This run uses the ASAP7 PDK with modified .lib files. The gates' delay, capacitance and power values were changed, so the results differ from those of the original ASAP7. The other PDK files (.lef, .gds, wire RC) are unchanged.

$ cat src/rtl/memwb_writeback_stage.sv
// memwb_writeback_stage
//   MEM/WB pipeline register plus writeback formatting for a 5-stage MIPS pipeline.
//   Captures the EX/MEM result and the data-memory read word, extracts and extends load
//   bytes/halves, drives the register-file write port, blocks writes to $0 and counts
//   retired instructions.
//
//   Optional feature macro: WB_BYPASS_EN adds a write-first bypass for the ID-stage
//   register read (ports rs, rt, rf_rd1, rf_rd2, fwd_rd1, fwd_rd2).
//
// Ports
//   clk, rst (async, active-low)         clock / reset
//   stall, flush                         hold / insert bubble (flush wins)
//   exmem_*                              EX/MEM slot contents
//   mem_rdata                            data-memory word at exmem_alu_result
//   regwrite, writebackreg,
//   data_towrite_memwb                   register-file write port
//   wb_valid                             WB slot holds a real instruction
//   retired_count                        instructions retired since reset (wraps)
module memwb_writeback_stage #(
  parameter int unsigned CNT_W      = 32,
  parameter bit          BIG_ENDIAN = 1'b0
) (
  input  logic             clk,
  input  logic             rst,
  input  logic             stall,
  input  logic             flush,
  input  logic             exmem_valid,
  input  logic             exmem_regwrite,
  input  logic             exmem_memtoreg,
  input  logic [2:0]       exmem_ldtype,
  input  logic [31:0]      exmem_alu_result,
  input  logic [4:0]       exmem_dest,
  input  logic [31:0]      mem_rdata,
  output logic             regwrite,
  output logic [4:0]       writebackreg,
  output logic [31:0]      data_towrite_memwb,
  output logic             wb_valid,
  output logic [CNT_W-1:0] retired_count
`ifdef WB_BYPASS_EN
  ,
  input  logic [4:0]       rs,
  input  logic [4:0]       rt,
  input  logic [31:0]      rf_rd1,
  input  logic [31:0]      rf_rd2,
  output logic [31:0]      fwd_rd1,
  output logic [31:0]      fwd_rd2
`endif
);

  localparam logic [2:0] LdLb  = 3'b001;
  localparam logic [2:0] LdLbu = 3'b010;
  localparam logic [2:0] LdLh  = 3'b011;
  localparam logic [2:0] LdLhu = 3'b100;

  logic             wb_valid_q, wb_valid_d;
  logic             regwrite_q, regwrite_d;
  logic [4:0]       dest_q, dest_d;
  logic [31:0]      data_q, data_d;
  logic [CNT_W-1:0] count_q, count_d;

  logic [1:0]  byte_lane;
  logic        half_lane;
  logic [7:0]  ld_byte;
  logic [15:0] ld_half;
  logic [31:0] ld_data;

  // Lane selection; big-endian mirrors the byte/half index within the word.
  always_comb begin
    byte_lane = BIG_ENDIAN ? (2'd3 - exmem_alu_result[1:0]) : exmem_alu_result[1:0];
    half_lane = BIG_ENDIAN ? ~exmem_alu_result[1] : exmem_alu_result[1];
    unique case (byte_lane)
      2'd0:    ld_byte = mem_rdata[7:0];
      2'd1:    ld_byte = mem_rdata[15:8];
      2'd2:    ld_byte = mem_rdata[23:16];
      default: ld_byte = mem_rdata[31:24];
    endcase
    ld_half = half_lane ? mem_rdata[31:16] : mem_rdata[15:0];
    // Reserved encodings fall through to a full-word load.
    case (exmem_ldtype)
      LdLb:    ld_data = {{24{ld_byte[7]}}, ld_byte};
      LdLbu:   ld_data = {24'd0, ld_byte};
      LdLh:    ld_data = {{16{ld_half[15]}}, ld_half};
      LdLhu:   ld_data = {16'd0, ld_half};
      default: ld_data = mem_rdata;
    endcase
  end

  always_comb begin
    wb_valid_d = wb_valid_q;
    regwrite_d = regwrite_q;
    dest_d     = dest_q;
    data_d     = data_q;
    count_d    = count_q;
    if (flush) begin
      // Bubble: address and data are left as-is, only the enables drop.
      wb_valid_d = 1'b0;
      regwrite_d = 1'b0;
    end else if (!stall) begin
      wb_valid_d = exmem_valid;
      // The register file has no $0 protection, so writes to r0 are killed here.
      regwrite_d = exmem_valid & exmem_regwrite & (exmem_dest != 5'd0);
      dest_d     = exmem_dest;
      data_d     = exmem_memtoreg ? ld_data : exmem_alu_result;
      if (exmem_valid) count_d = count_q + CNT_W'(1);
    end
  end

  always_ff @(posedge clk or negedge rst) begin
    if (!rst) begin
      wb_valid_q <= 1'b0;
      regwrite_q <= 1'b0;
      dest_q     <= 5'd0;
      data_q     <= 32'd0;
      count_q    <= '0;
    end else begin
      wb_valid_q <= wb_valid_d;
      regwrite_q <= regwrite_d;
      dest_q     <= dest_d;
      data_q     <= data_d;
      count_q    <= count_d;
    end
  end

  assign wb_valid           = wb_valid_q;
  assign regwrite           = regwrite_q;
  assign writebackreg       = dest_q;
  assign data_towrite_memwb = data_q;
  assign retired_count      = count_q;

`ifdef WB_BYPASS_EN
  // Write-first bypass: the register file writes on the same posedge ID would sample,
  // so forward the pending write data to the ID read ports.
  always_comb begin
    fwd_rd1 = (regwrite_q && dest_q == rs && rs != 5'd0) ? data_q : rf_rd1;
    fwd_rd2 = (regwrite_q && dest_q == rt && rt != 5'd0) ? data_q : rf_rd2;
  end
`endif

endmodule

$ cat config.mk
export PLATFORM = asap7
export DESIGN_NAME = memwb_writeback_stage
export DESIGN_NICKNAME = d
export VERILOG_FILES = /design/src/rtl/memwb_writeback_stage.sv
export SDC_FILE = /design/constraint.sdc
export NUM_CORES = 1
export LEC_CHECK = 0
export ABC_AREA = 1
export BUFFER_PORTS_ARGS = -buffer_cell BUFx2_ASAP7_75t_R
export CAP_MARGIN = 10
export CORE_UTILIZATION = 45
export CORNER = WC
export DETAILED_ROUTE_END_ITERATION = 8
export GPL_ROUTABILITY_DRIVEN = 0
export GPL_TIMING_DRIVEN = 0
export PLACE_DENSITY = 0.71
export SKIP_CTS_REPAIR_TIMING = 1
export SYNTH_ARGS = -nofsm -noshare
export SYNTH_HDL_FRONTEND = slang
export SYNTH_SLANG_ARGS = --single-unit
export WC_NLDM_LIB_FILES = /design/modified/asap7sc7p5t_AO_RVT_SS_nldm_211120.lib /design/modified/asap7sc7p5t_INVBUF_RVT_SS_nldm_220122.lib /design/modified/asap7sc7p5t_OA_RVT_SS_nldm_211120.lib /design/modified/asap7sc7p5t_SIMPLE_RVT_SS_nldm_211120.lib /design/modified/asap7sc7p5t_SEQ_RVT_SS_nldm_220123.lib
$ cat constraint.sdc
# times in ps, capacitances in fF
create_clock -name clk -period 337 [get_ports clk]
set_input_delay 33.7 -clock clk [delete_from_list [all_inputs] [get_ports clk]]
set_output_delay 33.7 -clock clk [all_outputs]
set_load 5 [all_outputs]
$ cat asap7_excerpts/config.mk
# Some lines of asap7/config.mk
# The design's config.mk overrides what is set with ?=.
export DONT_USE_CELLS          = *x1p*_ASAP7* *xp*_ASAP7*
export DONT_USE_CELLS          += SDF* ICG*
export PLACE_DENSITY ?= 0.60
export MIN_ROUTING_LAYER       ?= M2
export MIN_CLK_ROUTING_LAYER   ?= M4
export MAX_ROUTING_LAYER       ?= M7
$ cat asap7_excerpts/tech.lef
# Some lines of asap7/lef/asap7_tech_1x_201209.lef
LAYER M2
  TYPE ROUTING ;
  DIRECTION HORIZONTAL ;
  WIDTH 0.018 ;
  PITCH 0.045 0.036 ;
END M2
LAYER M3
  TYPE ROUTING ;
  DIRECTION VERTICAL ;
  PITCH 0.036 ;
  WIDTH 0.018 ;
END M3
LAYER M4
  TYPE ROUTING ;
  DIRECTION HORIZONTAL ;
  PITCH 0.048 ;
  WIDTH 0.024 ;
END M4
LAYER M5
  TYPE ROUTING ;
  DIRECTION VERTICAL ;
  PITCH 0.048 ;
  WIDTH 0.024 ;
END M5
LAYER M6
  TYPE ROUTING ;
  DIRECTION HORIZONTAL ;
  PITCH 0.064 ;
  WIDTH 0.032 ;
END M6
LAYER M7
  TYPE ROUTING ;
  DIRECTION VERTICAL ;
  PITCH 0.064 ;
  WIDTH 0.032 ;
  TYPE ROUTING ;
  DIRECTION VERTICAL ;
END M7
# Some lines of asap7/lef/asap7sc7p5t_28_R_1x_220121a.lef
SITE asap7sc7p5t
  CLASS CORE ;
  SIZE 0.054 BY 0.270 ;
END asap7sc7p5t
$ cat asap7_excerpts/setRC.tcl
# Some lines of asap7/setRC.tcl
# Resistance in kohm and capacitance in fF, per um of wire. Final timing uses extracted values instead.
set_layer_rc -layer M2 -resistance 4.62311E-02 -capacitance 1.84542E-01
set_layer_rc -layer M3 -resistance 3.63251E-02 -capacitance 1.53955E-01
set_layer_rc -layer M4 -resistance 2.03083E-02 -capacitance 1.89434E-01
set_layer_rc -layer M5 -resistance 1.93005E-02 -capacitance 1.71593E-01
set_layer_rc -layer M6 -resistance 1.18619E-02 -capacitance 1.76146E-01
set_layer_rc -layer M7 -resistance 1.25311E-02 -capacitance 1.47030E-01
set_wire_rc -signal -resistance 3.23151E-02 -capacitance 1.73323E-01
set_wire_rc -clock -resistance 5.13971E-02 -capacitance 1.44549E-01
$ cat asap7_excerpts/modified/cells.lib
/* modified .lib: these are not the original PDK's values */
/* Excerpt of the modified library that the flow read. It holds, for a selection of cell families,
   the type with the most total area after synthesis (run 1). Some cells of the worst setup path
   after layout (run 1) are included. Some of that path's arcs have their delay table, with only the
   index points near the path's slews and loads. Where several tables fit an arc's edges, the
   slowest sets its delay; tables that set no delay on this path are left out. Further tables are
   examples, with their first few index points only. All files have the units and conditions of the
   first. Everything else is left out. */
/* /design/modified/asap7sc7p5t_AO_RVT_SS_nldm_211120.lib (modified) */
library (asap7sc7p5t_AO_RVT_SS_nldm_211120) {
  delay_model : table_lookup;
  capacitive_load_unit (1,ff);
  leakage_power_unit : "1pW";
  time_unit : "1ps";
  voltage_unit : "1V";
  nom_voltage : 0.63;
  lu_table_template (delay_template_7x7_x1) {
    variable_1 : input_net_transition;
    variable_2 : total_output_net_capacitance;
  }
  cell (AO21x1_ASAP7_75t_R) {
    area : 0.08748;
    leakage_power () {
      value : 4435.68;
    }
    pin (Y) {
      direction : output;
      function : "(A1 * A2) + (B)";
      timing () {
        related_pin : "A1";
        timing_sense : positive_unate;
        timing_type : combinational;
        cell_rise (delay_template_7x7_x1) {
          index_1 ("5, 10, 20");
          index_2 ("0.72, 1.44, 2.88");
          values ( \
            "26.0022, 31.5353, 41.7294", \
            "27.3328, 32.8692, 43.0619", \
            "29.9064, 35.4067, 45.6027" \
          );
        }
      }
    }
    pin (A1) {
      direction : input;
      capacitance : 0.442475;
    }
    pin (A2) {
      direction : input;
      capacitance : 0.454297;
    }
    pin (B) {
      direction : input;
      capacitance : 0.455061;
    }
  }
}
/* /design/modified/asap7sc7p5t_INVBUF_RVT_SS_nldm_220122.lib (modified) */
library (asap7sc7p5t_INVBUF_RVT_SS_nldm_211120) {
  lu_table_template (delay_template_7x7_x1) {
    variable_1 : input_net_transition;
    variable_2 : total_output_net_capacitance;
  }
  cell (BUFx2_ASAP7_75t_R) {
    area : 0.0729;
    leakage_power () {
      value : 5506.83;
    }
    pin (Y) {
      direction : output;
      function : "A";
      timing () {
        related_pin : "A";
        timing_sense : positive_unate;
        timing_type : combinational;
        cell_rise (delay_template_7x7_x1) {
          index_1 ("5, 10, 20");
          index_2 ("1.44, 2.88, 5.76");
          values ( \
            "20.0138, 24.3579, 32.2796", \
            "21.5694, 25.933, 33.7732", \
            "24.5155, 28.8397, 36.7687" \
          );
        }
      }
    }
    pin (A) {
      direction : input;
      capacitance : 0.47611;
    }
  }
  cell (INVx1_ASAP7_75t_R) {
    area : 0.04374;
    leakage_power () {
      value : 1018.31;
    }
    pin (Y) {
      direction : output;
      function : "!A";
    }
    pin (A) {
      direction : input;
      capacitance : 0.451437;
    }
  }
  cell (INVx2_ASAP7_75t_R) {
    area : 0.05832;
    pin (Y) {
      direction : output;
      function : "!A";
      timing () {
        related_pin : "A";
        timing_sense : negative_unate;
        timing_type : combinational;
        cell_rise (delay_template_7x7_x1) {
          index_1 ("20, 40");
          index_2 ("1.44, 2.88, 5.76");
          values ( \
            "12.1212, 16.2865, 24.0817", \
            "16.0472, 21.876, 30.3782" \
          );
        }
      }
    }
    pin (A) {
      direction : input;
      capacitance : 0.865301;
    }
  }
}
/* /design/modified/asap7sc7p5t_OA_RVT_SS_nldm_211120.lib (modified) */
library (asap7sc7p5t_OA_RVT_SS_nldm_211120) {
  lu_table_template (delay_template_7x7_x1) {
    variable_1 : input_net_transition;
    variable_2 : total_output_net_capacitance;
  }
  power_lut_template (power_template_7x7_x1) {
    variable_1 : input_transition_time;
    variable_2 : total_output_net_capacitance;
  }
  cell (OAI21x1_ASAP7_75t_R) {
    area : 0.11664;
    leakage_power () {
      value : 3322.03;
    }
    pin (Y) {
      direction : output;
      function : "(!A1 * !A2) + (!B)";
      timing () {
        related_pin : "A1";
        timing_sense : negative_unate;
        timing_type : combinational;
        cell_rise (delay_template_7x7_x1) {
          index_1 ("5, 10");
          index_2 ("0.72, 1.44");
          values ( \
            "9.3695, 12.2687", \
            "10.2442, 13.1297" \
          );
        }
      }
      internal_power () {
        related_pin : "B";
        when : "(!A1 * A2)";
        rise_power (power_template_7x7_x1) {
          index_1 ("5, 10, 20");
          index_2 ("0.72, 1.44, 2.88");
          values ( \
            "0.179616, 0.181863, 0.183835", \
            "0.176423, 0.178666, 0.181845", \
            "0.172118, 0.175139, 0.177258" \
          );
        }
      }
    }
    pin (A1) {
      direction : input;
      capacitance : 0.945981;
    }
    pin (A2) {
      direction : input;
      capacitance : 0.804418;
    }
    pin (B) {
      direction : input;
      capacitance : 1.07416;
    }
  }
}
/* /design/modified/asap7sc7p5t_SIMPLE_RVT_SS_nldm_211120.lib (modified) */
library (asap7sc7p5t_SIMPLE_RVT_SS_nldm_211120) {
  lu_table_template (delay_template_7x7_x1) {
    variable_1 : input_net_transition;
    variable_2 : total_output_net_capacitance;
  }
  power_lut_template (power_template_7x7_x1) {
    variable_1 : input_transition_time;
    variable_2 : total_output_net_capacitance;
  }
  cell (AND2x2_ASAP7_75t_R) {
    area : 0.08748;
    leakage_power () {
      value : 5284.8;
    }
    pin (Y) {
      direction : output;
      function : "(A * B)";
      timing () {
        related_pin : "A";
        timing_sense : positive_unate;
        timing_type : combinational;
        cell_rise (delay_template_7x7_x1) {
          index_1 ("5, 10, 20");
          index_2 ("1.44, 2.88, 5.76");
          values ( \
            "21.2487, 25.5093, 33.0135", \
            "22.3195, 26.578, 34.0874", \
            "24.2866, 28.5318, 36.0389" \
          );
        }
      }
    }
    pin (A) {
      direction : input;
      capacitance : 0.496721;
    }
    pin (B) {
      direction : input;
      capacitance : 0.544331;
    }
  }
  cell (NAND2x1_ASAP7_75t_R) {
    area : 0.08748;
    leakage_power () {
      value : 1948.01;
    }
    pin (Y) {
      direction : output;
      function : "(!A) + (!B)";
      timing () {
        related_pin : "B";
        timing_sense : negative_unate;
        timing_type : combinational;
        cell_rise (delay_template_7x7_x1) {
          index_1 ("10, 20, 40");
          index_2 ("1.44, 2.88");
          values ( \
            "12.2936, 18.4359", \
            "14.5078, 20.7135", \
            "19.102, 25.4946" \
          );
        }
      }
      internal_power () {
        related_pin : "B";
        rise_power (power_template_7x7_x1) {
          index_1 ("5, 10");
          index_2 ("0.72, 1.44");
          values ( \
            "0.0959971, 0.0989997", \
            "0.0920545, 0.0958142" \
          );
        }
      }
    }
    pin (A) {
      direction : input;
      capacitance : 0.850907;
    }
    pin (B) {
      direction : input;
      capacitance : 0.850488;
    }
  }
  cell (NAND3x1_ASAP7_75t_R) {
    area : 0.16038;
    pin (Y) {
      direction : output;
      function : "(!A) + (!B) + (!C)";
      timing () {
        related_pin : "B";
        timing_sense : negative_unate;
        timing_type : combinational;
        cell_rise (delay_template_7x7_x1) {
          index_1 ("10, 20, 40");
          index_2 ("1.44, 2.88, 5.76");
          values ( \
            "15.7686, 21.9383, 34.0346", \
            "17.9961, 24.2359, 36.3728", \
            "22.7752, 28.9092, 41.0777" \
          );
        }
      }
    }
    pin (A) {
      direction : input;
      capacitance : 1.10888;
    }
    pin (B) {
      direction : input;
      capacitance : 1.07742;
    }
    pin (C) {
      direction : input;
      capacitance : 1.02974;
    }
  }
  cell (NOR2x1_ASAP7_75t_R) {
    area : 0.08748;
    leakage_power () {
      value : 2502.18;
    }
    pin (Y) {
      direction : output;
      function : "(!A * !B)";
      timing () {
        related_pin : "B";
        timing_sense : negative_unate;
        timing_type : combinational;
        cell_fall (delay_template_7x7_x1) {
          index_1 ("10, 20, 40, 80, 160");
          index_2 ("0.72, 1.44, 2.88");
          values ( \
            "10.0814, 13.2546, 19.3341", \
            "13.1404, 16.3888, 22.4471", \
            "17.508, 21.9314, 28.8402", \
            "23.7098, 29.9376, 39.4186", \
            "32.6729, 41.1677, 54.5282" \
          );
        }
      }
    }
    pin (A) {
      direction : input;
      capacitance : 0.808576;
    }
    pin (B) {
      direction : input;
      capacitance : 0.821862;
    }
  }
  cell (NOR2x2_ASAP7_75t_R) {
    area : 0.1458;
    pin (Y) {
      direction : output;
      function : "(!A * !B)";
      timing () {
        related_pin : "B";
        timing_sense : negative_unate;
        timing_type : combinational;
        cell_fall (delay_template_7x7_x1) {
          index_1 ("20, 40, 80");
          index_2 ("1.44, 2.88, 5.76");
          values ( \
            "13.2693, 16.5107, 22.5727", \
            "17.6494, 22.0919, 28.9843", \
            "23.8563, 30.0584, 39.5786" \
          );
        }
      }
    }
    pin (A) {
      direction : input;
      capacitance : 1.55671;
    }
    pin (B) {
      direction : input;
      capacitance : 1.65741;
    }
  }
  cell (OR3x1_ASAP7_75t_R) {
    area : 0.08748;
    leakage_power () {
      value : 1742.52;
    }
    pin (Y) {
      direction : output;
      function : "(A) + (B) + (C)";
      timing () {
        related_pin : "A";
        timing_sense : positive_unate;
        timing_type : combinational;
        cell_rise (delay_template_7x7_x1) {
          index_1 ("5, 10, 20");
          index_2 ("0.72, 1.44, 2.88");
          values ( \
            "12.898, 16.1656, 22.4268", \
            "14.0673, 17.3509, 23.6417", \
            "16.3992, 19.6654, 25.8846" \
          );
        }
      }
    }
    pin (A) {
      direction : input;
      capacitance : 0.58213;
    }
    pin (B) {
      direction : input;
      capacitance : 0.541557;
    }
    pin (C) {
      direction : input;
      capacitance : 0.542109;
    }
  }
  cell (TIEHIx1_ASAP7_75t_R) {
    area : 0.04374;
    leakage_power () {
      value : 1.64764;
    }
    pin (H) {
      direction : output;
      function : "1";
    }
  }
  cell (XOR2x1_ASAP7_75t_R) {
    area : 0.17496;
    pin (Y) {
      direction : output;
      function : "(A * !B) + (!A * B)";
      timing () {
        related_pin : "A";
        timing_sense : positive_unate;
        timing_type : combinational;
        when : "!B";
        cell_fall (delay_template_7x7_x1) {
          index_1 ("20, 40");
          index_2 ("0.72, 1.44, 2.88");
          values ( \
            "34.9795, 37.7948, 42.435", \
            "39.3883, 42.1775, 46.8069" \
          );
        }
      }
    }
    pin (A) {
      direction : input;
      capacitance : 1.26682;
    }
    pin (B) {
      direction : input;
      capacitance : 1.27374;
    }
  }
  cell (XOR2x2_ASAP7_75t_R) {
    area : 0.16038;
    leakage_power () {
      value : 9710.01;
    }
    pin (Y) {
      direction : output;
      function : "(A * !B) + (!A * B)";
    }
    pin (A) {
      direction : input;
      capacitance : 0.762529;
    }
    pin (B) {
      direction : input;
      capacitance : 0.81104;
    }
  }
}
/* /design/modified/asap7sc7p5t_SEQ_RVT_SS_nldm_220123.lib (modified) */
library (asap7sc7p5t_SEQ_RVT_SS_nldm_220123) {
  lu_table_template (delay_template_7x7) {
    variable_1 : input_net_transition;
    variable_2 : total_output_net_capacitance;
  }
  power_lut_template (passive_power_template_7x1) {
    variable_1 : input_transition_time;
  }
  cell (DFFASRHQNx1_ASAP7_75t_R) {
    area : 0.37908;
    leakage_power () {
      value : 5686.23;
    }
    pin (QN) {
      direction : output;
      function : "IQN";
      timing () {
        related_pin : "CLK";
        timing_sense : non_unate;
        timing_type : rising_edge;
        cell_rise (delay_template_7x7) {
          index_1 ("20, 40");
          index_2 ("2.88, 5.76");
          values ( \
            "89.2664, 108.68", \
            "95.2859, 114.706" \
          );
        }
      }
    }
    pin (CLK) {
      direction : input;
      capacitance : 0.381904;
      internal_power () {
        when : "(!D * !RESETN * !SETN * !QN)";
        rise_power (passive_power_template_7x1) {
          index_1 ("5, 10");
          values ( \
            "0.184673, 0.183306" \
          );
        }
      }
    }
    pin (D) {
      direction : input;
      capacitance : 0.464474;
    }
    pin (RESETN) {
      direction : input;
      capacitance : 0.619542;
    }
    pin (SETN) {
      direction : input;
      capacitance : 0.903241;
    }
    ff (IQN,IQNN) {
      clear : "!SETN";
      clocked_on : "CLK";
      next_state : "!D";
      preset : "!RESETN";
    }
  }
}
# results with the modified .lib
Word level (Yosys, flattened, before mapping)
Index checks and enable logic that the tools add are counted.
{"block": "op_classes", "n_addsub": 1, "mul": 0, "div_mod_pow": 0, "magnitude_cmp": 0, "eq_ne": 7, "shift": 0, "n_mux": 8, "n_bitwise": 4, "reduce_logical": 4}
{"operator": "$pmux 32 s4", "count": 1}
{"operator": "$add 32x1->32 const B", "count": 1}
{"operator": "$mux 32", "count": 1}
{"operator": "$pmux 8 s3", "count": 1}
{"operator": "$mux 16", "count": 1}
{"operator": "$eq 3x2->1 const B", "count": 2}
{"operator": "$reduce_bool 5->1", "count": 1}
{"operator": "$mux 1", "count": 4}
{"operator": "$eq 3x1->1 const B", "count": 1}
{"operator": "$eq 3x3->1 const B", "count": 1}
{"operator": "$reduce_and 3->1", "count": 1}
{"operator": "$and 1x1->1", "count": 2}
{"operator": "$eq 2x1->1 const B", "count": 1}
{"operator": "$eq 2x2->1 const B", "count": 1}
{"operator": "$logic_not 2->1", "count": 1}
{"operator": "$ne 2x1->1 const B", "count": 1}
{"operator": "$not 1->1", "count": 2}
{"operator": "$reduce_and 2->1", "count": 1}
{"block": "word_totals", "ff_bits": 71, "latchBits": 0, "ram_bits": 0, "rom_bits": 0, "in_bits": 79, "output_inout_bits": 71, "elab_cells": 29, "mem_count": 0}

Depth between registers and ports, before layout
Gate-level depths: netlist (run 1).
{"block": "depth", "depth_word": 4, "ltp_mapped": 10, "depth_no_buf": 10}

Least setup slack after synthesis (run 1)
No wires, ideal clock.
{"block": "synth_timing", "path_kind": "register -> register", "from": "reg count_q[15] (netlist: retired_count[15])", "to": "reg count_q[20] (netlist: retired_count[20])", "setup_time_ps": 28.6, "t_arrival_ps": 268.6, "required_time_ps": 308.4, "slack_ps": 39.8, "stages_incl_launch_ff": 9, "path_buffers": 0, "period_less_slack_ps": 297.2, "path_cell_list": "DFFASRHQNx1 INVx2 NAND2x1 NOR2x1 NAND2x1 NOR2x1 NAND2x2 XOR2x1 INVx2"}
{"block": "synth_via", "elab_chain_cells": 1}
{"element": "start, declared", "line_no": "59", "text": "logic [CNT_W-1:0] count_q, count_d;"}
{"element": "start signal, assigned", "line_no": "120", "text": "count_q <= count_d;"}
{"element": "$add 32x1->32", "line_no": "104", "text": "if (exmem_valid) count_d = count_q + CNT_W'(1);"}
No other way between the ends.
A chain may end at the register's enable or synchronous reset.

Final worst setup path (run 1)
{"block": "layout_timing", "from": "reg count_q[4] (netlist: retired_count[4])", "to": "reg count_q[13] (netlist: retired_count[13])"}
The elaborated chain is that of the path after synthesis.

Cells and area after synthesis (run 1), for the excerpt's cell types
{"cell": "DFFASRHQNx1", "count": 71, "total_area_um2": 26.915}
{"cell": "OAI21x1", "count": 126, "total_area_um2": 14.697}
{"cell": "NAND2x1", "count": 92, "total_area_um2": 8.048}
{"cell": "INVx1", "count": 130, "total_area_um2": 5.686}
{"cell": "NOR2x1", "count": 55, "total_area_um2": 4.811}
{"cell": "NAND3x1", "count": 21, "total_area_um2": 3.368}
{"cell": "XOR2x2", "count": 10, "total_area_um2": 1.604}
{"cell": "AND2x2", "count": 13, "total_area_um2": 1.137}
{"cell": "BUFx2", "count": 15, "total_area_um2": 1.094}
{"cell": "AO21x1", "count": 12, "total_area_um2": 1.050}
{"cell": "INVx2", "count": 17, "total_area_um2": 0.991}
{"cell": "XOR2x1", "count": 5, "total_area_um2": 0.875}
{"cell": "NOR2x2", "count": 4, "total_area_um2": 0.583}
{"cell": "OR3x1", "count": 6, "total_area_um2": 0.525}
{"cell": "TIEHIx1", "count": 1, "total_area_um2": 0.044}
{"cell": "types not in the excerpt (19)", "count": 85, "total_area_um2": 10.366}
{"cell": "all cells", "count": 663, "total_area_um2": 81.794}

Worst setup path after layout (run 1), arc by arc
Loads are pin plus wire capacitance. Wire resistance can move a delay away from a plain table lookup.
{"block": "layout_launch", "path_kind": "register -> register", "launch_clk_at_ps": 73.7}
{"cell": "DFFASRHQNx1", "arc": "CLK to QN", "edges": "rise to rise", "input_wire_delay_ps": 0.0, "in_slew_ps": 29.4, "fanout": 4, "load_fF": 3.41, "arc_delay_ps": 95.6, "out_arrival_ps": 169.3}
{"cell": "NOR2x1", "arc": "B to Y", "edges": "rise to fall", "input_wire_delay_ps": 0.2, "in_slew_ps": 61.4, "fanout": 3, "load_fF": 2.47, "arc_delay_ps": 32.1, "out_arrival_ps": 201.6}
{"cell": "NAND2x1", "arc": "B to Y", "edges": "fall to rise", "input_wire_delay_ps": 0.1, "in_slew_ps": 35.8, "fanout": 3, "load_fF": 2.54, "arc_delay_ps": 22.9, "out_arrival_ps": 224.7}
{"cell": "NOR2x1", "arc": "B to Y", "edges": "rise to fall", "input_wire_delay_ps": 0.2, "in_slew_ps": 30.9, "fanout": 2, "load_fF": 2.72, "arc_delay_ps": 25.1, "out_arrival_ps": 250.0}
{"cell": "NAND3x1", "arc": "B to Y", "edges": "fall to rise", "input_wire_delay_ps": 0.2, "in_slew_ps": 30.4, "fanout": 2, "load_fF": 2.87, "arc_delay_ps": 26.5, "out_arrival_ps": 276.7}
{"cell": "NOR2x2", "arc": "B to Y", "edges": "rise to fall", "input_wire_delay_ps": 0.2, "in_slew_ps": 38.8, "fanout": 3, "load_fF": 3.53, "arc_delay_ps": 23.2, "out_arrival_ps": 300.1}
{"cell": "XOR2x1", "arc": "A to Y", "edges": "fall to fall", "input_wire_delay_ps": 0.2, "in_slew_ps": 26.9, "fanout": 1, "load_fF": 0.96, "arc_delay_ps": 37.4, "out_arrival_ps": 337.8}
{"cell": "INVx2", "arc": "A to Y", "edges": "fall to rise", "input_wire_delay_ps": 0.1, "in_slew_ps": 27.0, "fanout": 1, "load_fF": 0.57, "arc_delay_ps": 10.6, "out_arrival_ps": 348.5}
{"block": "layout_capture", "t_arrival_ps": 348.5, "required_time_ps": 386.3, "slack_ps": 37.7}

# results with the modified .lib
==> summary.txt, run 1 <==
Finish
  • N_diodes: 0
  • Final Util: 59.7%
  • Layout area overhead: 29.8%
  • Layout Nets: 1039
  • Non-filler cells in the finished layout: about 1100
  • Share of cells above drive strength 1: 37.3%

Die
  • Full die area: roughly 240 sq um
  • Core area: roughly 180 sq um
  • Rows: 49
  • Boundary Pins: 150
  • Starting Density: a little under half
  • Chip width: 15.5 um
  • Die span in y: 15.5 um

Critical path
  • CP Launch Type: flip-flop
  • Delay-heaviest family, CP: simple AND/OR/NAND/NOR gates
  • Crit path max-delay cell type: DFFASRHQNx1
  • Largest fanout on the critical path: 4
  • Crit-path cells: NOR2x1, NAND2x1, NOR2x1, NAND3x1, NOR2x2, XOR2x1, INVx2
  • Crit Path Category: reg -> reg
  • Buf/Inv on CP: 1
  • Most frequent cell on the critical path: NOR2x1
  • Crit end category: flip-flop
  • Max incr delay on CP: 96 ps
  • Crit path required time: 386 ps
  • CP arrival: between 300 and 400 ps

Synthesis
  • Synth Register Bits: 71
  • Yosys warnings: 1
  • Cell area after synthesis: 81.8 sq um
  • Post-synthesis compound-gate area fraction: 25.4%
  • Cell variety after synth: 34
  • Avg Inst Size Synth: 0.123 sq um
  • Synth async-reset ratio: 100%
  • Cells after Synth: 663
  • Post-synthesis adder-cell area fraction: 0%
  • XOR/XNOR Fraction of Synth Area: a little over 3%
  • Largest family of logic cells by synthesized area: simple AND/OR/NAND/NOR gates
  • Seq/Total Area, Yosys: approximately a third
  • Top cell type's share of synthesized area: between 30% and 40%
  • Synth area leaders: DFFASRHQNx1 (33%), OAI21x1 (18%), NAND2x1 (9.8%)
  • Simple-Gate Fraction of Synth Area: 26.8%
  • Dominant synthesized flop cell: DFFASRHQNx1
  • Top cell type by total area after synthesis: DFFASRHQNx1

Place
  • Dpl ws: between 40 and 50 ps
  • IO buf count: between 100 and 150
  • Post-detail-place hpwl: 1500 um
  • Placed insts: 979

GRT
  • First-pass GRT wire length: 2850 um
  • Largest net degree at the start of global routing: 36
  • Grt total ovfl: 0
  • GR Util All Layers: between 9 and 10%
  • Vias in the first global route: 5963

STA
  • Final max-slew violation count: 0
  • FMAX: 3.34 GHz
  • Hold Violations, Final: 0
  • Slew HR: 74.2%
  • Final setup vio count: 0
  • Minimum clock period: around 300 ps
  • Crit share post-route: about nine tenths
  • Setup TNS: 0 ps
  • Layout Skew: 5.09 ps
  • PnR worst setup slack: 37.7 ps
  • RSZ-0062 raised after global routing: no
  • Slew @ Worst Pin: 82.5 ps
  • WHS: 4.86 ps

Routing
  • DRT iter0 DRCs: roughly 110
  • Routed length per instance: 1.73 um
  • First-pass detailed-route iteration total: 3
  • Wire length on M2: 671 um
  • Wire length on M3: 924 um
  • Highest routed layer: M5
  • Final WL: 1840 um
  • ANT nets after route: 0
  • Total number of vias: 6441
  • M4 wire length: between 100 and 150 um
  • DRC violations left: 0
  • Vias per inst: 6.06

Status
  • Status: completed

Power and ir drop
  • Pwr dens: 5380 mW/mm^2
  • Leak: 2.24 uW
  • Worst vdd ir: 2040 uV

Clock network
  • Clk slew on worst S/H paths: ~30 ps
  • Clk sinks: ~70
  • Clock latency on the worst-skew pair: 74 ps
  • Max Buffers Root-to-Sink: 2
  • CTS tree: done
  • Root Driver: BUFx4
  • Clock buffer count from CTS: 9
  • H-tree depth: 3

Hold path
  • HP Class: in -> reg

Run
  • Max cap viols: 0
## cells in the mapped netlist, types with 10 or more instances
cell	n
NAND2x1	92
AO21x1	12
INVx1	130
BUFx2	15
DFFASRHQNx1	71
OA21x2	43
NAND3x1	21
OAI21x1	126
AND2x2	13
XOR2x2	10
NOR2x1	55
INVx2	17
## flip-flops by register name (all words and copies together) (netlist names)
signal / cells
data_towrite_memwb: 32
retired_count: 32
writebackreg: 5
regwrite: 1
wb_valid: 1
## area by class of cell
class	count	area, sq um
tap	98	2.86
clock inverter	4	0.627
clock buffer	12	1.59
sequential	71	26.9
timing repair buffer	216	16.2
buffer	23	2.39
multi-input combinational	415	45.2
fill	1065	71.8
tie	71	3.11
inverter	153	7.23
## logic make-up after synthesis
logic type             after synthesis
buffers and inverters              176
AND/OR/NAND/NOR                    214
XOR/XNOR                            15
flip-flops                          71
other                                1
AO/OA/AOI/OAI                      186
## worst paths after layout
kind                                   startpoint                endpoint  slack, ps  cells past startpoint
max                              retired_count[4]       retired_count[13]         38                      7
min                                exmem_regwrite                regwrite          5                      4
min reg2reg                data_towrite_memwb[12]  data_towrite_memwb[12]         62                      1
min in group asynchronous                     rst       retired_count[20]          9                      4
max in group asynchronous                     rst  data_towrite_memwb[16]        284                      4
max reg2reg                      retired_count[4]       retired_count[13]         38                      7
## per-stage QoR
| stage | total power, uW | cell area [sq um] |
|---|---|---|
| 6_report | 571 | 106 |
| 5_1_grt | 596 | 106 |
| 4_1_cts | 567 | 101 |
| 3_5_place_dp | 444 | 99.0 |
| 3_3_place_gp | 442 | 98.4 |
| 2_1_floorplan | 384 | 84.9 |
## report_power, final
group	leakage [uW]	internal [uW]	switching [uW]
Sequential	0.233	169	25.7
Clock	0.0947	51.2	71.5
Combinational	1.91	79.3	172
Total	2.24	299	269
## layer usage
layer	up-vias	GRT usage (%)
M1	2561	-
M2	3475	19.6
M3	310	19.0
M4	95	3.04
M5	0	3.69
M6	0	0
M7	-	0
## tightest hold or removal path: cells and delay by family
kind	cells	cell delay (ps)
AO/OA/AOI/OAI	1	29
buffers and inverters	2	26
AND/OR/NAND/NOR	1	9
## cells in the final DEF, fill, tap and decap left out, types with 2 or more instances in the layout
| master | netlist | final |
|---|---|---|
| INVx5 | 1 | 2 |
| AND3x1 | 3 | 3 |
| NOR2x2 | 4 | 4 |
| OAI21x1 | 126 | 126 |
| NAND3x2 | 3 | 3 |
| INVx4 | 1 | 3 |
| BUFx2 | 15 | 228 |
| AO21x1 | 12 | 12 |
| BUFx12f | 2 | 4 |
| INVx2 | 17 | 17 |
| OAI22x1 | 3 | 3 |
| BUFx6f | 2 | 2 |
| NAND3x1 | 21 | 21 |
| DFFASRHQNx1 | 71 | 71 |
| NAND2x2 | 6 | 6 |
| OR2x2 | 3 | 3 |
| NOR2x1 | 55 | 55 |
| BUFx4 | 1 | 10 |
| AOI21x1 | 2 | 2 |
| OR3x1 | 6 | 6 |
| BUFx10 | 1 | 3 |
| AND2x2 | 13 | 13 |
| XOR2x1 | 5 | 5 |
| NAND2x1 | 92 | 92 |
| BUFx3 | 2 | 3 |
| TIEHIx1 | 1 | 71 |
| INVx3 | 3 | 3 |
| NOR3x1 | 6 | 6 |
| OA21x2 | 43 | 43 |
| INVx1 | 130 | 130 |
| XOR2x2 | 10 | 10 |
(Power assumes the default switching activity.)
==> inputs of run 2 (changes only) <==
PLACE_DENSITY = not set   (was 0.71)
PLACE_DENSITY_LB_ADDON = 0.1   (was not set)
# results with the modified .lib
==> run 2 against run 1 <==
Combinational power about the same. Global-route usage up 0.35 points. Register-to-register slack worse by 4 ps. Utilization up 0.34 points. Setup slack worse by 3.7 ps. Final cell count up 0.28%. Clock skew up 0.98 ps. Power up 1.3%. Critical path depth unchanged. Fmax down 1.2%. Die area unchanged. First-iteration DRC count down 30%.
==> summary.txt, run 2 (synthesized netlist as in run 1, its figures left out) <==
Routing
  • First-pass detailed-route iteration total: 3
  • Vias per inst: ~6
  • Wire length on M2: approximately 630 um
  • DRT iter0 DRCs: 78
  • DRC violations left: 0
  • ANT nets after route: 0
  • Routed length per instance: 1.78 um
  • Wire length on M3: around 1000 um
  • M4 wire length: 169 um
  • Total number of vias: 6434
  • Final WL: ~1900 um

Die
  • Rows: between 40 and 50
  • Starting Density: 46.0%
  • Die span in y: 15.5 um
  • Core area: approximately 180 sq um
  • Chip width: 15.5 um
  • Boundary Pins: 150
  • Full die area: 240 sq um

Finish
  • N_diodes: 0
  • Post-route cell area: 107 sq um
  • Layout area overhead: 30.5%
  • Commonest non-fill, non-tap cell in the layout: BUFx2
  • Share of cells above drive strength 1: 37.5%
  • Most frequent cells in the layout: BUFx2 (231), INVx1 (130), OAI21x1 (126)
  • Layout Nets: 1042

STA
  • Slew @ Worst Pin: slightly above 100 ps
  • Slew HR: 67.6%
  • Crit share post-route: between 80% and 90%
  • Final max-slew violation count: 0
  • PnR worst setup slack: 34.0 ps
  • RSZ-0062 raised after global routing: no
  • Layout Skew: 6.07 ps
  • Minimum clock period: 303 ps
  • Setup TNS: 0 ps
  • Final setup vio count: 0
  • FMAX: between 3 and 4 GHz
  • Hold Violations, Final: 0

Critical path
  • Crit Path Category: reg -> reg
  • Largest fanout on the critical path: 4
  • CP arrival: roughly 350 ps
  • CP Launch Type: flip-flop
  • Crit end category: flip-flop
  • R2R cell count: 7
  • Crit path required time: 387 ps

Power and ir drop
  • Worst vdd ir: 1890 uV
  • Leak: 2.26 uW
  • Pwr dens: about 5400 mW/mm^2

Place
  • IO buf count: ~150
  • Post-DP Area: roughly 99 sq um
  • Post-detail-place hpwl: ~1600 um
  • Dpl ws: approximately 39 ps

Run
  • Max cap viols: 0

Clock network
  • Clock buffer count from CTS: 9
  • Max Buffers Root-to-Sink: 2
  • Clock latency on the worst-skew pair: 76 ps
  • Clk slew on worst S/H paths: about 31 ps
  • H-tree depth: 3
  • Root Driver: BUFx4
  • Clk sinks: between 70 and 80
  • CTS tree: done

Status
  • Status: completed

Hold path
  • HP Class: in -> async

GRT
  • GR Util All Layers: 9.64%
  • Largest net degree at the start of global routing: 27
  • First-pass GRT wire length: 2980 um
  • Grt total ovfl: 0
  • Vias in the first global route: 6132
run 2: path summary, 6_finish.rpt:
kind                       slack [ps]                     end              startpoint
hold reg to reg                    62  data_towrite_memwb[12]  data_towrite_memwb[12]
min in group clk                    7  data_towrite_memwb[15]           mem_rdata[15]
hold / removal                      4       retired_count[23]                     rst
setup reg to reg                   34       retired_count[20]        retired_count[8]
max in group asynchronous         271  data_towrite_memwb[12]                     rst
setup / recovery                   34       retired_count[20]        retired_count[8]
run 2: area by class of cell:
type | instances | area (sq um)
plain buffers | 23 | 2.39
clock buffers | 13 | 1.82
well taps | 98 | 2.86
repair buffers | 219 | 16.5
flip-flops and latches | 71 | 26.9
inverters | 153 | 7.23
multi-input cells | 415 | 45.2
clock inverters | 3 | 0.729
tie cells | 71 | 3.11
fillers | 1025 | 71.2
run 2: worst max-delay path, stage by stage, from the launching register on:
cell	delay [ps]
DFFASRHQNx1	104
NOR2x1	36
AND2x2	32
NAND2x1	10
NOR2x1	31
NAND2x2	17
XOR2x1	36
INVx2	10
run 2: metrics by stage:
stage,power [uW],hold slack (ps),cells,util (%)
6_report,578,3.89,1066,60.0
5_1_grt,603,0.865,1066,60.0
4_1_cts,575,-42.4,995,57.1
3_5_place_dp,445,45.4,979,55.7
3_3_place_gp,441,63.1,977,55.3
2_1_floorplan,384,9.12,733,-
run 2: routing by layer:
layer	up-vias	GRT usage [%]	share of wire, %
M2	3451	18.7	33
M5	0	3.76	4.7
M7	-	0	0
M3	317	21.0	53
M4	100	3.33	8.9
M6	0	0	0
M1	2566	-	-
run 2: power breakdown:
group,internal (uW),leakage (uW),switching [uW]
sequential,168,0.233,26.1
clock,56.1,0.106,73.3
combinational,79.6,1.92,172
total,304,2.26,272
==> inputs of run 3 (changes only) <==
ABC_AREA = 0   (was 1)
# results with the modified .lib
==> run 3 against run 2 <==
The run now ends with negative setup slack unresolved. Clock-buffer cell count rose by 1. Clock skew shrank 1.6 ps. Critical path depth decreased by 2.
==> summary.txt, run 3 <==
Status
  • Status: finished, violations left
  • Violated checks: negative setup slack

Synthesis
  • Commonest cells in the netlist: INVx1 (105), DFFASRHQNx1 (71), OR3x1 (42)
  • Cells after Synth: 502
  • Avg Inst Size Synth: 0.134 sq um
  • Seq/Total Area, Yosys: between 40% and 50%
  • Top cell type's share of synthesized area: roughly 40%
  • Synth async-reset ratio: between 90% and 100%
  • Synth area leaders: DFFASRHQNx1 (40%), INVx1 (6.8%), OR3x1 (5.5%)
  • Dominant synthesized flop cell: DFFASRHQNx1
  • Cell area after synthesis: 67.2 sq um
  • Synth Register Bits: 71
  • Cell variety after synth: 33
  • Count leader, synth: INVx1
  • Yosys warnings: 1
  • Top cell type by total area after synthesis: DFFASRHQNx1

GRT
  • Grt total ovfl: 0
  • Vias in the first global route: between 5000 and 6000
  • Largest net degree at the start of global routing: 39
  • GR Util All Layers: 10.3%
  • First-pass GRT wire length: 2590 um

Place
  • Post-DP Area: 83.8 sq um
  • Post-detail-place hpwl: 1340 um
  • Dpl ws: -13.2 ps
  • IO buf count: 146

Finish
  • Most frequent cells in the layout: BUFx2 (205), INVx1 (105), DFFASRHQNx1 (71), TIEHIx1 (71), OR3x1 (42)
  • Commonest non-fill, non-tap cell in the layout: BUFx2
  • Share of cells above drive strength 1: 41.0%
  • Layout area overhead: 33.2%
  • Layout Nets: 856
  • Post-route cell area: 89.5 sq um
  • N_diodes: 0

Clock network
  • CTS tree: done
  • Clock buffer count from CTS: 9
  • Clock latency on the worst-skew pair: roughly 75 ps
  • H-tree depth: 3
  • Clk sinks: 71
  • Root Driver: BUFx4
  • Max Buffers Root-to-Sink: 2
  • Clk slew on worst S/H paths: approximately 28 ps

Die
  • Chip width: roughly 14 um
  • Core area: 144 sq um
  • Die span in y: 14.2 um
  • Rows: 44
  • Full die area: roughly 200 sq um
  • Boundary Pins: 150
  • Starting Density: about 47%

Critical path
  • Crit path required time: 387 ps
  • Crit Path Category: reg -> reg
  • CP arrival: 400 ps
  • Flop-to-flop setup slack: -13 ps
  • Largest fanout on the critical path: 4
  • RR Startpoint: retired_count[11]
  • R2R cell count: 5
  • CP Launch Type: flip-flop
  • FF-to-FF End: retired_count[29]
  • Crit end category: flip-flop

STA
  • Layout Skew: 4.50 ps
  • Minimum clock period: 350 ps
  • Slew @ Worst Pin: ~170 ps
  • FMAX: 2.86 GHz
  • Final setup vio count: 7
  • Crit share post-route: 104%
  • Slew HR: 47.0%
  • Final max-slew violation count: 0
  • Hold Violations, Final: 0
  • RSZ-0062 raised after global routing: yes
  • PnR worst setup slack: -13.2 ps

Routing
  • First-pass detailed-route iteration total: 3
  • Total number of vias: 5696
  • Final WL: between 1500 and 2000 um
  • DRT iter0 DRCs: 115
  • DRC violations left: 0
  • Routed length per instance: 1.95 um
  • Vias per inst: 6.55
  • ANT nets after route: 0

Power and ir drop
  • Worst vdd ir: 1730 uV
  • Total Power: 508 uW
  • Leak: 1.96 uW
  • Pwr dens: approximately 5700 mW/mm^2

Run
  • Max cap viols: 0

Hold path
  • HP Class: in -> async
run 3: how the worst max path moves through the flow:
stage	slack (ps)	cells past startpoint	start	to
after global routing	-19	5	retired_count[11]	retired_count[29]
after global placement	-12	5	retired_count[11]	retired_count[29]
after CTS	-15	5	retired_count[11]	retired_count[29]
final	-13	5	retired_count[11]	retired_count[29]
after floorplan	0.5	5	retired_count[11]	retired_count[29]
after detailed placement	-13	5	retired_count[11]	retired_count[29]
run 3: per-stage QoR:
stage	utilization [%]	std cells	TNS, ps	hold WS, ps
final	62.0	870	-39.6	6.77
after global routing	62.0	870	-131	1.19
after CTS	59.5	823	-66.6	-28.0
after detailed placement	58.1	807	-43.9	55.6
after global placement	57.8	806	-34.8	55.4
after floorplan	-	572	0	9.12
run 3: cell type report:
type | count | area [sq um]
fill | 811 | 54.9
buffer | 25 | 1.94
inverter | 105 | 4.59
clock inverter | 2 | 0.190
multi-input combinational | 300 | 33.7
timing repair buffer | 194 | 14.5
clock buffer | 14 | 1.94
sequential | 71 | 26.9
tie | 71 | 3.11
tap | 88 | 2.57
run 3: layer usage:
layer,up-vias,GRT usage (%),wire [um]
M1,2153,-,-
M2,3084,20.9,572
M3,342,21.1,866
M4,117,3.85,145
M5,0,4.66,111
M6,0,0,0
M7,-,0,0
run 3: power breakdown:
group	leakage (uW)	switching, uW	internal [uW]	total (uW)
sequential	0.237	19.1	166	185
combinational	1.61	124	73.3	198
clock	0.109	66.5	57.6	124
run 3: kinds of logic (layout without fill, tap and decap cells):
family	Yosys count	in the layout	synth area share (%)
simple gates	162	162	22.2
compound gates	106	106	20.2
flops	71	71	40.1
xor+xnor	31	31	7.57
other cells	1	71	0.0651
buf+inv	130	340	9.72
fa+ha+maj	1	1	0.195
run 3: critical path: stages (launching register included):
cell	delay, ps
DFFASRHQNx1	97
OR4x1	43
OR5x1	57
OR4x2	55
OR5x1	55
XNOR2x1	17
